**config.mk**
```make
export PLATFORM = asap7
export DESIGN_NAME = sap_fetch_seq
export DESIGN_NICKNAME = d
export VERILOG_FILES = /design/src/rtl/sap_fetch_seq.sv
export SDC_FILE = /design/constraint.sdc
export NUM_CORES = 1
export LEC_CHECK = 0
export BUFFER_PORTS_ARGS = -buffer_cell BUFx2_ASAP7_75t_R
export CAP_MARGIN = 20
export CORE_UTILIZATION = 45
export CORNER = TC
export DETAILED_ROUTE_END_ITERATION = 16
export PLACE_DENSITY = 0.81
export SYNTH_ARGS = -nofsm -noshare
export SYNTH_HDL_FRONTEND = slang
export SYNTH_SLANG_ARGS = --single-unit
```
**constraint.sdc**
```tcl
# times in ps, capacitances in fF
create_clock -name CLK -period 590 [get_ports CLK]
set_clock_uncertainty 5 [all_clocks]
set_input_delay 59 -clock CLK [delete_from_list [all_inputs] [get_ports CLK]]
set_output_delay 59 -clock CLK [all_outputs]
set_load 0.5 [all_outputs]
```
**src/rtl/sap_fetch_seq.sv**
```systemverilog
// sap_fetch_seq: SAP fetch/execute sequencer.
// Holds PC, MAR, IR and data_reg, and runs a six-state one-hot ring T1..T6.
// Optional single-step gating is enabled with `define SAP_STEP_EN (adds STEP).
module sap_fetch_seq #(
  parameter int         ADDR_W     = 4,
  parameter int         DATA_W     = 8,
  parameter logic [3:0] HLT_OPCODE = 4'hF,
  parameter logic [3:0] OUT_OPCODE = 4'hE
) (
  input  logic              CLK,
  input  logic              CLR_,
`ifdef SAP_STEP_EN
  input  logic              STEP,
`endif
  input  logic [DATA_W-1:0] ROM_Out,
  output logic [ADDR_W-1:0] address,
  output logic              CE_,
  output logic [3:0]        opcode,
  output logic [ADDR_W-1:0] operand,
  output logic [5:0]        T_state,
  output logic [DATA_W-1:0] data_reg,
  output logic              data_valid,
  output logic              out_strobe,
  output logic              HLT
);

  // One-hot ring; all-zero encoding doubles as the halted state.
  typedef enum logic [5:0] {
    S_HALT = 6'b000000,
    S_T1   = 6'b000001,
    S_T2   = 6'b000010,
    S_T3   = 6'b000100,
    S_T4   = 6'b001000,
    S_T5   = 6'b010000,
    S_T6   = 6'b100000
  } state_t;

  state_t            state, state_nx;
  logic [ADDR_W-1:0] pc, mar;
  logic [DATA_W-1:0] ir;
  logic              adv;
  logic              memref;

`ifdef SAP_STEP_EN
  assign adv = STEP;
`else
  assign adv = 1'b1;
`endif

  assign opcode  = ir[DATA_W-1 -: 4];
  assign operand = ir[ADDR_W-1:0];
  // LDA, ADD, SUB read a second ROM word in T5.
  assign memref  = (opcode == 4'h0) || (opcode == 4'h1) || (opcode == 4'h2);

  // Ring state register; reset aborts straight back to T1.
  always_ff @(posedge CLK or negedge CLR_) begin
    if (!CLR_)    state <= S_T1;
    else if (adv) state <= state_nx;
  end

  // Ring advance; HLT in T4 drops into the all-zero halted state for good.
  always_comb begin
    state_nx = state;
    case (state)
      S_T1:    state_nx = S_T2;
      S_T2:    state_nx = S_T3;
      S_T3:    state_nx = S_T4;
      S_T4:    state_nx = (opcode == HLT_OPCODE) ? S_HALT : S_T5;
      S_T5:    state_nx = S_T6;
      S_T6:    state_nx = S_T1;
      default: state_nx = S_HALT;
    endcase
  end

  // Datapath registers, each updated on the edge that closes its T-state.
  always_ff @(posedge CLK or negedge CLR_) begin
    if (!CLR_) begin
      pc       <= '0;
      mar      <= '0;
      ir       <= '0;
      data_reg <= '0;
    end else if (adv) begin
      case (state)
        S_T1:    mar <= pc;
        S_T2:    pc  <= pc + ADDR_W'(1);
        S_T3:    ir  <= ROM_Out;
        S_T4:    if (memref) mar <= operand;
        S_T5:    if (memref) data_reg <= ROM_Out;
        default: ;
      endcase
    end
  end

  // Strobes decode from registered state only, never from inputs.
  always_comb begin
    address    = mar;
    T_state    = state;
    HLT        = (state == S_HALT);
    CE_        = !((state == S_T3) || ((state == S_T5) && memref));
    out_strobe = (state == S_T4) && (opcode == OUT_OPCODE);
    data_valid = (state == S_T6) && memref;
  end

endmodule

```
== Word-level counts from Yosys, hierarchy flattened ==
Cells that the tools add are included.

* Equal/unequal tests: 11
* Muxes and demuxes: 4
* Reductions and logical operators: 12
* Add/sub/neg operators: 1

{| class="wikitable"
|+ Operators by type and width
! cell !! number
|-
| 6-bit case mux with 6 select lines || 1
|-
| 4-bit == test, second input constant || 2
|-
| 4-bit case mux with 2 select lines || 1
|-
| 6-bit by 1-bit == test with 1-bit output, second input constant || 1
|-
| 6-bit by 2-bit == test with 1-bit output, second input constant || 1
|-
| 6-bit by 3-bit == test with 1-bit output, second input constant || 1
|-
| 6-bit by 4-bit == test with 1-bit output, second input constant || 1
|-
| 6-bit by 5-bit == test with 1-bit output, second input constant || 1
|-
| 6-bit == test, second input constant || 1
|-
| 6-bit zero test || 1
|-
| 5-bit 2-to-1 mux || 1
|-
| 4-bit by 1-bit adder with 4-bit output, second input constant || 1
|-
| 4-bit by 1-bit == test with 1-bit output, second input constant || 1
|-
| 4-bit by 2-bit == test with 1-bit output, second input constant || 1
|-
| 4-bit zero test || 1
|-
| 4-bit 2-to-1 mux || 1
|-
| 2-bit AND reduction || 2
|-
| 1-bit logical AND || 3
|-
| 1-bit logical OR || 3
|-
| 2-bit inequality test, second input constant || 1
|-
| 2-bit nonzero test || 1
|-
| 1-bit zero test || 1
|}

* Flip-flop bits (word level): 30
* Input bits: 10
* Logic and storage cells: 33
* Output and inout port bits: 30

== Logic depth before layout (Yosys ltp) ==
Gate-level depths: netlist of run 1.

* Depth after elaboration: 6
* Mapped depth: 6

== Worst setup path after synthesis of run 1 ==
Ideal clock, no wire load.

* Path kind: flip-flop to output port
* From: reg state[2] (netlist: T_state[2])
* To: out CE_
* Path slack: 327.6 ps
* Path buffers: 2
* Arrival: 198.4 ps
* Stages on the path, launching flop included: 6
* Required time: 526.0 ps
* Cell sequence: DFFASRHQNx1 -> AND4x1 -> AND4x1 -> BUFx6f -> BUFx12f -> NOR2x1

* Cells in the longest elaborated chain, start to end: 4

{| class="wikitable"
|+ Ends and longest elaborated chain
! element !! RTL line !! source
|-
| start, declared || 38 || <nowiki>state_t state, state_nx;</nowiki>
|-
| start signal, assigned || 58 || <nowiki>else if (adv) state <= state_nx;</nowiki>
|-
| 6-bit by 5-bit == test with 1-bit output || 99 || <nowiki>CE_ = !((state == S_T3) || ((state == S_T5) && memref));</nowiki>
|-
| 1-bit logical AND || 99 ||
|-
| 1-bit logical OR * || 99 ||
|-
| 1-bit zero test * || 99 ||
|-
| end, declared || 17 || <nowiki>output logic CE_,</nowiki>
|}

Every way passes the cells marked *; elsewhere a longest branch is shown, timed or not.

== Final worst setup path of run 1 ==
* From: reg state[3] (netlist: T_state[3])
* To: out CE_

Same word-level chain as after synthesis.

==> results of run 1 <==
==> routing by layer <==
layer	routed length, um	part of all wire	global-route usage	up-vias
M7	0	0	0	-
M6	0	0	0	0
M5	17	0.049	0.0224	0
M4	35	0.10	0.0332	23
M3	156	0.45	0.108	73
M2	136	0.39	0.134	747
M1	-	-	-	542
==> synth_stat cells <==
cell,n,share of area
NOR2x1,19,0.080
AO21x2,14,0.069
AND2x2,7,0.029
INVx1,32,0.067
BUFx12f,2,0.025
AO221x1,4,0.028
AND5x1,2,0.011
OAI21x1,1,0.0056
OR5x1,1,0.0056
OA21x2,2,0.0098
AND4x1,4,0.020
OA211x2,1,0.0056
TIEHIx1,1,0.0021
BUFx2,1,0.0035
DFFASRHQNx1,30,0.55
XNOR2x2,4,0.031
OR4x1,1,0.0049
BUFx6f,2,0.014
AND3x1,7,0.029
NAND2x1,3,0.013
==> critical path: stages, from the launching register on <==
cell and delay (ps):
DFFASRHQNx1 78, AND4x1 47, AND3x1 90, NOR2x1 32, BUFx2 27
==> per-stage QoR <==
stage               hold slack, ps  instances  utilization   power, W  area (um^2)
floorplan                     27.3        167            -  0.0000346         22.1
global placement              67.6        249        0.581  0.0000369         25.4
detailed placement            68.3        249        0.581  0.0000369         25.4
CTS                           21.7        257        0.600  0.0000791         26.3
global route                  19.8        257        0.600  0.0000812         26.3
finish                        18.1        257        0.600  0.0000787         26.3
==> logic make-up (layout without fill, tap and decap cells) <==
| group | Yosys count | count (layout) |
|---|---|---|
| XOR/XNOR | 4 | 4 |
| buffers and inverters | 37 | 79 |
| AND/OR/NAND/NOR | 44 | 44 |
| flip-flops | 30 | 30 |
| other | 1 | 30 |
| AO/OA/AOI/OAI | 22 | 22 |
==> power by group <==
part           internal, W  switching (W)  leakage [nW]   total (W)
registers        0.0000319              0          4.19   0.0000319
clock network    0.0000221      0.0000208         0.989   0.0000429
logic          0.000000826     0.00000304          15.9  0.00000388
==> layout make-up <==
type	count	area (um^2)
Clock buffer	7	0.744
Clock inverter	1	0.0875
Fill cell	249	17.5
Inverter	32	1.40
Multi-Input combinational cell	70	7.10
Sequential cell	30	11.4
Tap cell	48	1.40
Tie cell	30	1.31
Timing Repair Buffer	39	2.84
==> worst paths after layout <==
| check | startpoint | to | slack, ps | depth (start not counted) |
|---|---|---|---|---|
| worst min register to register | data_reg[1] | data_reg[1] | 66 | 2 |
| max in group asynchronous | CLR_ | T_state[0] | 489 | 1 |
| worst max-delay path | T_state[3] | CE_ | 198 | 4 |
| worst max register to register | T_state[2] | data_reg[2] | 305 | 3 |
| worst min-delay path | CLR_ | pc[2] | 18 | 1 |
| min in group CLK | ROM_Out[6] | data_reg[6] | 23 | 2 |
==> flow_summary.toml, run 1 <==
[status]
status = "complete, no violations"

[cts]
cts_made_buffers = 5
root_buffer = "BUFx2"
hold_buffers = 0
cts.clk_slew.worst_paths_ps = 30
clk_path_buf_depth = 2
postCtsSetupRepairBufs = 0
cts_max_level = 2
cts_tree = "done"
clock_sinks = 30
cts_resized = 0
clk_latency_ps = 50

[worst_setup_path]
worstPathArrival_ps = 328
required_ps = 526
crit_fanout = 18
cp-end-kind = "output pin"
timing.setup.critical_path_class = "flop to output pin"
startpoint_type = "flop"

[timing]
final.setup.tns_ps = 0
fmax_mhz = 2550
slew_headroom = 0.507
finalCritPeriodShare = 0.664
finalMaxSlewViolations = 0
setup_viol = 0
final_period_minus_worst_setup_slack_ps = 392
worst_slew_pin_slew_ps = 158
final-hold-violation-count = 0
rsz0062_at_grt = "false"
layout_setup_ws_ps = 198

[drt]
first_pass_iters = 3
drtIter0Drc = 30
wl_um = 346
drcViolationCount = 0
drtAntennaViolNets = 0
wl_per_cell_um = 1.35
vias_per_cell = 5.39
via_count = 1385

[worst_hold_path]
holdCritPathClass = "primary input to async pin"

[yosys]
yosysSeqAreaShare = 0.547
synth_warnings = 1
syn-mean-instance-area_um2 = 0.151
ys_types = 20
synth-seq-cells = 30
synth_xor_area_frac = 0.0308
synth_comb_area_leader = "simple AND/OR/NAND/NOR gates"
syn-cell-area_um2 = 20.8
netlist_instances = 138
synth_compound_area_frac = 0.118
yosys.area_share.simple = 0.193
synth_adder_area_share = 0

[global_route]
overflow = 0
grt_pass1_wl_um = 593
grt_pass1_vias = 1304
grt_usage = 0.0602
grt_max_degree = 31

[place]
dp_hpwl_um = 280
place.gp.congestion = 0.488
pre_cts_ws_ps = 260
port_buffers = 39

[final_layout]
mostFrequentLayoutCell = "BUFx2"
num_antenna_cells = 0
area_growth_pct = 26.2
fin_nets = 218
drive_gt1_frac = 0.359
final_cell_mix = "44 x BUFx2, 32 x INVx1, 30 x DFFASRHQNx1, 30 x TIEHIx1, 19 x NOR2x1"

[die]
initial_core_util = 0.476
io_pins = 40
core_area_um2 = 43.7
die_x_um = 8.80
die_height_um = 8.80
rows = 24
dieArea_um2 = 77.4

[job]
max-cap-violations = 0

[pwr]
leakage_nw = 21.0
peakVddDrop_mv = 0.682
p_per_area_nw_per_um2 = 3000
Note: power is estimated with default switching activity, not from simulation.
==> inputs of run 2 (changes only) <==
--- a/config.mk
+++ b/config.mk
@@ -5,12 +5,13 @@
 export SDC_FILE = /design/constraint.sdc
 export NUM_CORES = 1
 export LEC_CHECK = 0
+export ABC_AREA = 1
 export BUFFER_PORTS_ARGS = -buffer_cell BUFx2_ASAP7_75t_R
 export CAP_MARGIN = 20
 export CORE_UTILIZATION = 45
 export CORNER = TC
 export DETAILED_ROUTE_END_ITERATION = 16
-export PLACE_DENSITY = 0.81
+export PLACE_DENSITY = 0.8
 export SYNTH_ARGS = -nofsm -noshare
 export SYNTH_HDL_FRONTEND = slang
 export SYNTH_SLANG_ARGS = --single-unit
==> constraint.sdc (replaced) <==
# times in ps, capacitances in fF
create_clock -name CLK -period 390 [get_ports CLK]
set_clock_uncertainty 5 [all_clocks]
set_input_delay 39 -clock CLK [delete_from_list [all_inputs] [get_ports CLK]]
set_output_delay 39 -clock CLK [all_outputs]
set_load 0.5 [all_outputs]
==> flow_summary.toml, run 2 <==
[timing]
final-hold-violation-count = 4
worst_slew_pin_slew_ps = 150
fmax_mhz = 2870
final.setup.tns_ps = 0
whs_ps = -1.28
rsz0062_at_grt = "false"
finalMaxSlewViolations = 0
slew_headroom = 0.531
finalCritPeriodShare = 0.894
setup_viol = 0
final_period_minus_worst_setup_slack_ps = 349

[die]
io_pins = 40
dieArea_um2 = 89.3
die_height_um = 9.45
die_x_um = 9.45
initial_core_util = 0.463
core_area_um2 = 53.9
rows = 27

[yosys]
ys_types = 23
ys_top_cells_by_count = "40 x NAND2x1, 31 x INVx1, 30 x DFFASRHQNx1"
syn-cell-area_um2 = 25.0
ys.flop_type = "DFFASRHQNx1"
synth.most_common_cell = "NAND2x1"
synth_largest_area_cell = "DFFASRHQNx1"
ys_async_sr_fraction = 1.00
synth_warnings = 1
ys_top_cells_by_area = "DFFASRHQNx1 46%, NAND2x1 14%, NAND3x1 7.7%, OAI21x1 6.1%, INVx1 5.4%"
syn-mean-instance-area_um2 = 0.143
yosysSeqAreaShare = 0.455
netlist_instances = 175
synth_top_area_share = 0.455
synth-seq-cells = 30

[cts]
postCtsSetupRepairBufs = 0
clk_path_buf_depth = 2
cts_resized = 0
cts_tree = "done"
cts.clk_slew.worst_paths_ps = 30
clock_sinks = 30
clk_latency_ps = 50
cts_max_level = 2
root_buffer = "BUFx2"
cts_made_buffers = 5

[pwr]
peakVddDrop_mv = 1.78
leakage_nw = 26.1
p_per_area_nw_per_um2 = 4450
totalPowerFinal_w = 0.000138

[drt]
drtIter0Drc = 12
wl_um = 416
drtAntennaViolNets = 0
vias_per_cell = 5.19
first_pass_iters = 2
via_count = 1574
wl_per_cell_um = 1.37
drcViolationCount = 0

[place]
place.gp.congestion = 0.530
dp_cells = 294
dp_hpwl_um = 337
port_buffers = 39

[job]
max-cap-violations = 0

[final_layout]
drive_gt1_frac = 0.265
num_antenna_cells = 0
fin_nets = 258
multi_input_area_um2 = 11.3
final_cell_mix = "45 x BUFx2, 40 x NAND2x1, 31 x INVx1, 30 x DFFASRHQNx1, 30 x TIEHIx1"
area_growth_pct = 24.2
mostFrequentLayoutCell = "BUFx2"
fin_cells = 303
final.fill_count = 310
seqCellArea_um2 = 11.4

[worst_setup_path]
rr_worst_depth = 6
crit_fanout = 9
startpoint = "T_state[4]"
worst_r2r_endpoint = "ir[4]"
r2r_setup_slack_ps = 86
timing.setup.critical_path_class = "flop to output pin"
cp-end-kind = "output pin"
worstPathArrival_ps = 305
r2r-start = "T_state[4]"
startpoint_type = "flop"
required_ps = 346
crit_end = "CE_"

[status]
status = "complete, but fails checks"
violations = "negative hold slack"

[global_route]
grt_usage = 0.0630
grt_max_degree = 31
grt_pass1_vias = 1592
grt_pass1_wl_um = 702
overflow = 0

[worst_hold_path]
holdCritPathClass = "primary input to async pin"
[run 2: cell types whose count changed after synthesis, sizes merged, moves of 5 or more]
cell   previous run  this run
AND3              7         2
NAND2             3        43
NAND3             0        12
NOR2             19        10
OAI21             1        13
[run 2: logic make-up (layout without fill, tap and decap cells)]
kind of cell	count (synthesis)	count (layout)	share of synthesized area
buffers and inverters	39	84	0.0922
DFF	30	30	0.455
AOI/OAI and AO/OA	26	26	0.110
and+or+nand+nor	76	76	0.322
other	1	30	0.00175
xor gates and xnor gates	3	3	0.0193
[run 2: area by class of cell]
class                      count  share of cell area
clock buffer                   7              0.0249
inverter                      34              0.0503
tie                           30              0.0423
tap                           54              0.0508
sequential                    30               0.367
clock inverter                 1             0.00235
multi-input combinational    105               0.363
timing repair buffer          42              0.0997
[run 2: what timing repair did]
| item | CTS | global route |
|---|---|---|
| hold buffers | 0 | 1 |
| endpoints found under the hold margin | 0 | 1 |
| endpoints found under the setup margin | 0 | 0 |
[run 2: critical path, cell delays in order, from the launching register on]
cell         delay, ps
DFFASRHQNx1         85
NAND2x2             36
NOR2x2              31
AND3x1              52
AOI21x1             25
BUFx2               23
[run 2: power by group]
group | internal (W) | leakage [nW] | switching (W)
sequential | 0.0000637 | 5.28 | 0
clock | 0.0000354 | 1.03 | 0.0000322
combinational | 0.00000136 | 19.8 | 0.00000519
[run 2: per-layer routing]
| layer | vias to the layer above | routed length [um] | track usage |
|---|---|---|---|
| M1 | 644 | - | - |
| M2 | 822 | 142 | 0.121 |
| M3 | 82 | 212 | 0.132 |
| M4 | 26 | 37 | 0.0227 |
| M5 | 0 | 23 | 0.0314 |
| M6 | 0 | 0 | 0 |
| M7 | - | 0 | 0 |
[run 2: how the worst min path moves through the flow]
stage | slack, ps | cells after the start | start | end
3_5_place_dp | 52 | 1 | ir[1] | ir[1]
6_report | -1 | 1 | CLR_ | address[1]
2_1_floorplan | 7 | 0 | CLR_ | T_state[0]
3_3_place_gp | 52 | 1 | ir[2] | ir[2]
4_1_cts | 0.6 | 1 | CLR_ | address[3]
5_1_grt | 0.07 | 1 | CLR_ | address[1]
[run 2: per-stage QoR]
stage	utilization	hold slack, ps	area, um^2	setup WS [ps]
global placement	0.558	51.6	30.1	95.0
CTS	0.574	0.600	30.9	39.7
global route	0.575	0.0711	31.0	27.8
detailed placement	0.558	52.0	30.1	87.6
floorplan	-	7.33	26.2	130
finish	0.575	-1.28	31.0	41.3
==> inputs of run 3 (changes only) <==
--- a/config.mk
+++ b/config.mk
@@ -11,7 +11,7 @@
 export CORE_UTILIZATION = 45
 export CORNER = TC
 export DETAILED_ROUTE_END_ITERATION = 16
-export PLACE_DENSITY = 0.8
+export PLACE_DENSITY = 0.75
 export SYNTH_ARGS = -nofsm -noshare
 export SYNTH_HDL_FRONTEND = slang
 export SYNTH_SLANG_ARGS = --single-unit
==> flow_summary.toml, run 3 (same netlist as run 2, synthesis figures left out) <==
[timing]
setup_viol = 0
worst_slew_pin_slew_ps = 132
slew_headroom = 0.588
fmax_mhz = 3030
final_period_minus_worst_setup_slack_ps = 330
rsz0062_at_grt = "false"
whs_ps = -0.115
finalMaxSlewViolations = 0
final.setup.tns_ps = 0
final-hold-violation-count = 1
finalCritPeriodShare = 0.845

[cts]
cts_max_level = 2
hold_buffers = 0
clk_latency_ps = 50
cts_resized = 0
cts.clk_slew.worst_paths_ps = 29
cts_tree = "done"
clk_path_buf_depth = 2
cts_made_buffers = 5
postCtsSetupRepairBufs = 0
root_buffer = "BUFx2"
clock_sinks = 30

[drt]
vias_per_cell = 5.33
wl_um = 421
drtAntennaViolNets = 0
wl_per_cell_um = 1.39
drcViolationCount = 0
drtIter0Drc = 22
first_pass_iters = 2
via_count = 1611

[place]
place.gp.congestion = 0.515
port_buffers = 39
dp_hpwl_um = 334

[final_layout]
final_cell_mix = "45 x BUFx2, 40 x NAND2x1, 31 x INVx1, 30 x DFFASRHQNx1, 30 x TIEHIx1"
mostFrequentLayoutCell = "BUFx2"
final_util = 0.573
area_growth_pct = 23.8
num_antenna_cells = 0
drive_gt1_frac = 0.262
fin_nets = 257

[global_route]
grt_max_degree = 31
m4_usage = 0.0259
m2_usage = 0.134
overflow = 0
grt_usage = 0.0646
use_m3 = 0.129
grt_busiest_layer = "M2"
grt_pass1_wl_um = 729
grt_pass1_vias = 1621

[worst_setup_path]
crit_fanout = 6
r2r_setup_slack_ps = 99
crit_buf_inv = 1
timing.setup.critical_path_class = "flop to output pin"
slowest_delay_ps = 83
crit_family = "simple AND/OR/NAND/NOR gates"
cp-end-kind = "output pin"
startpoint_type = "flop"
cp_slowest_cell = "DFFASRHQNx1"
cp_cell_sequence = "NAND2x2, NOR2x2, AND3x1, AOI21x1, BUFx2"
worstPathArrival_ps = 286
required_ps = 346

[pwr]
p_seq_frac = 0.471
leakage_nw = 26.0
p_comb_frac = 0.047
p_clk_frac = 0.482
peakVddDrop_mv = 1.07
p_int_w = 0.0000997
switchingPower_w = 0.0000357
p_per_area_nw_per_um2 = 4380
sw_frac_of_total = 0.264

[die]
dieArea_um2 = 89.3
die_x_um = 9.45
rows = 27
io_pins = 40
initial_core_util = 0.463
core_area_um2 = 53.9
die_height_um = 9.45

[status]
status = "complete, but fails checks"
violations = "negative hold slack"

[job]
max-cap-violations = 0

[worst_hold_path]
holdCritPathClass = "primary input to async pin"
## run 3: final cells by class
| type | count | area, um^2 |
|---|---|---|
| fill | 305 | 23.0 |
| timing repair buffer | 41 | 3.02 |
| sequential | 30 | 11.4 |
| multi-input combinational | 105 | 11.3 |
| tap | 54 | 1.57 |
| inverter | 34 | 1.56 |
| tie | 30 | 1.31 |
| clock buffer | 8 | 0.816 |
## run 3: worst paths after layout
| kind | start | end | cells past startpoint |
|---|---|---|---|
| max in group asynchronous | CLR_ | T_state[0] | 1 |
| max | T_state[4] | CE_ | 5 |
| max reg2reg | T_state[4] | ir[4] | 6 |
| min reg2reg | ir[3] | ir[3] | 1 |
| min | CLR_ | data_reg[0] | 1 |
| min in group CLK | ROM_Out[3] | ir[3] | 3 |
## run 3: power groups by stage
stage	combinational, W	clock [W]	sequential (W)
finish	0.00000640	0.0000652	0.0000637
global route	0.00000696	0.0000690	0.0000637
CTS	0.00000636	0.0000657	0.0000637
detailed placement	0.00000636	0	0.0000660
global placement	0.00000635	0	0.0000660
floorplan	0.00000203	0	0.0000660
## run 3: per-stage QoR
stage / power [W] / instance area, um^2 / cells / setup WS (ps)
floorplan: 0.0000680 / 26.2 / 204 / 130
global placement: 0.0000723 / 30.1 / 294 / 105
detailed placement: 0.0000723 / 30.1 / 294 / 101
CTS: 0.000136 / 30.9 / 302 / 59.5
global route: 0.000140 / 30.9 / 302 / 48.3
finish: 0.000135 / 30.9 / 302 / 60.3
## run 3: metal layers
metal / wire length (um) / up-vias
M7: 0 / -
M6: 0 / 0
M5: 19 / 0
M4: 38 / 24
M3: 203 / 75
M2: 159 / 870
M1: - / 642
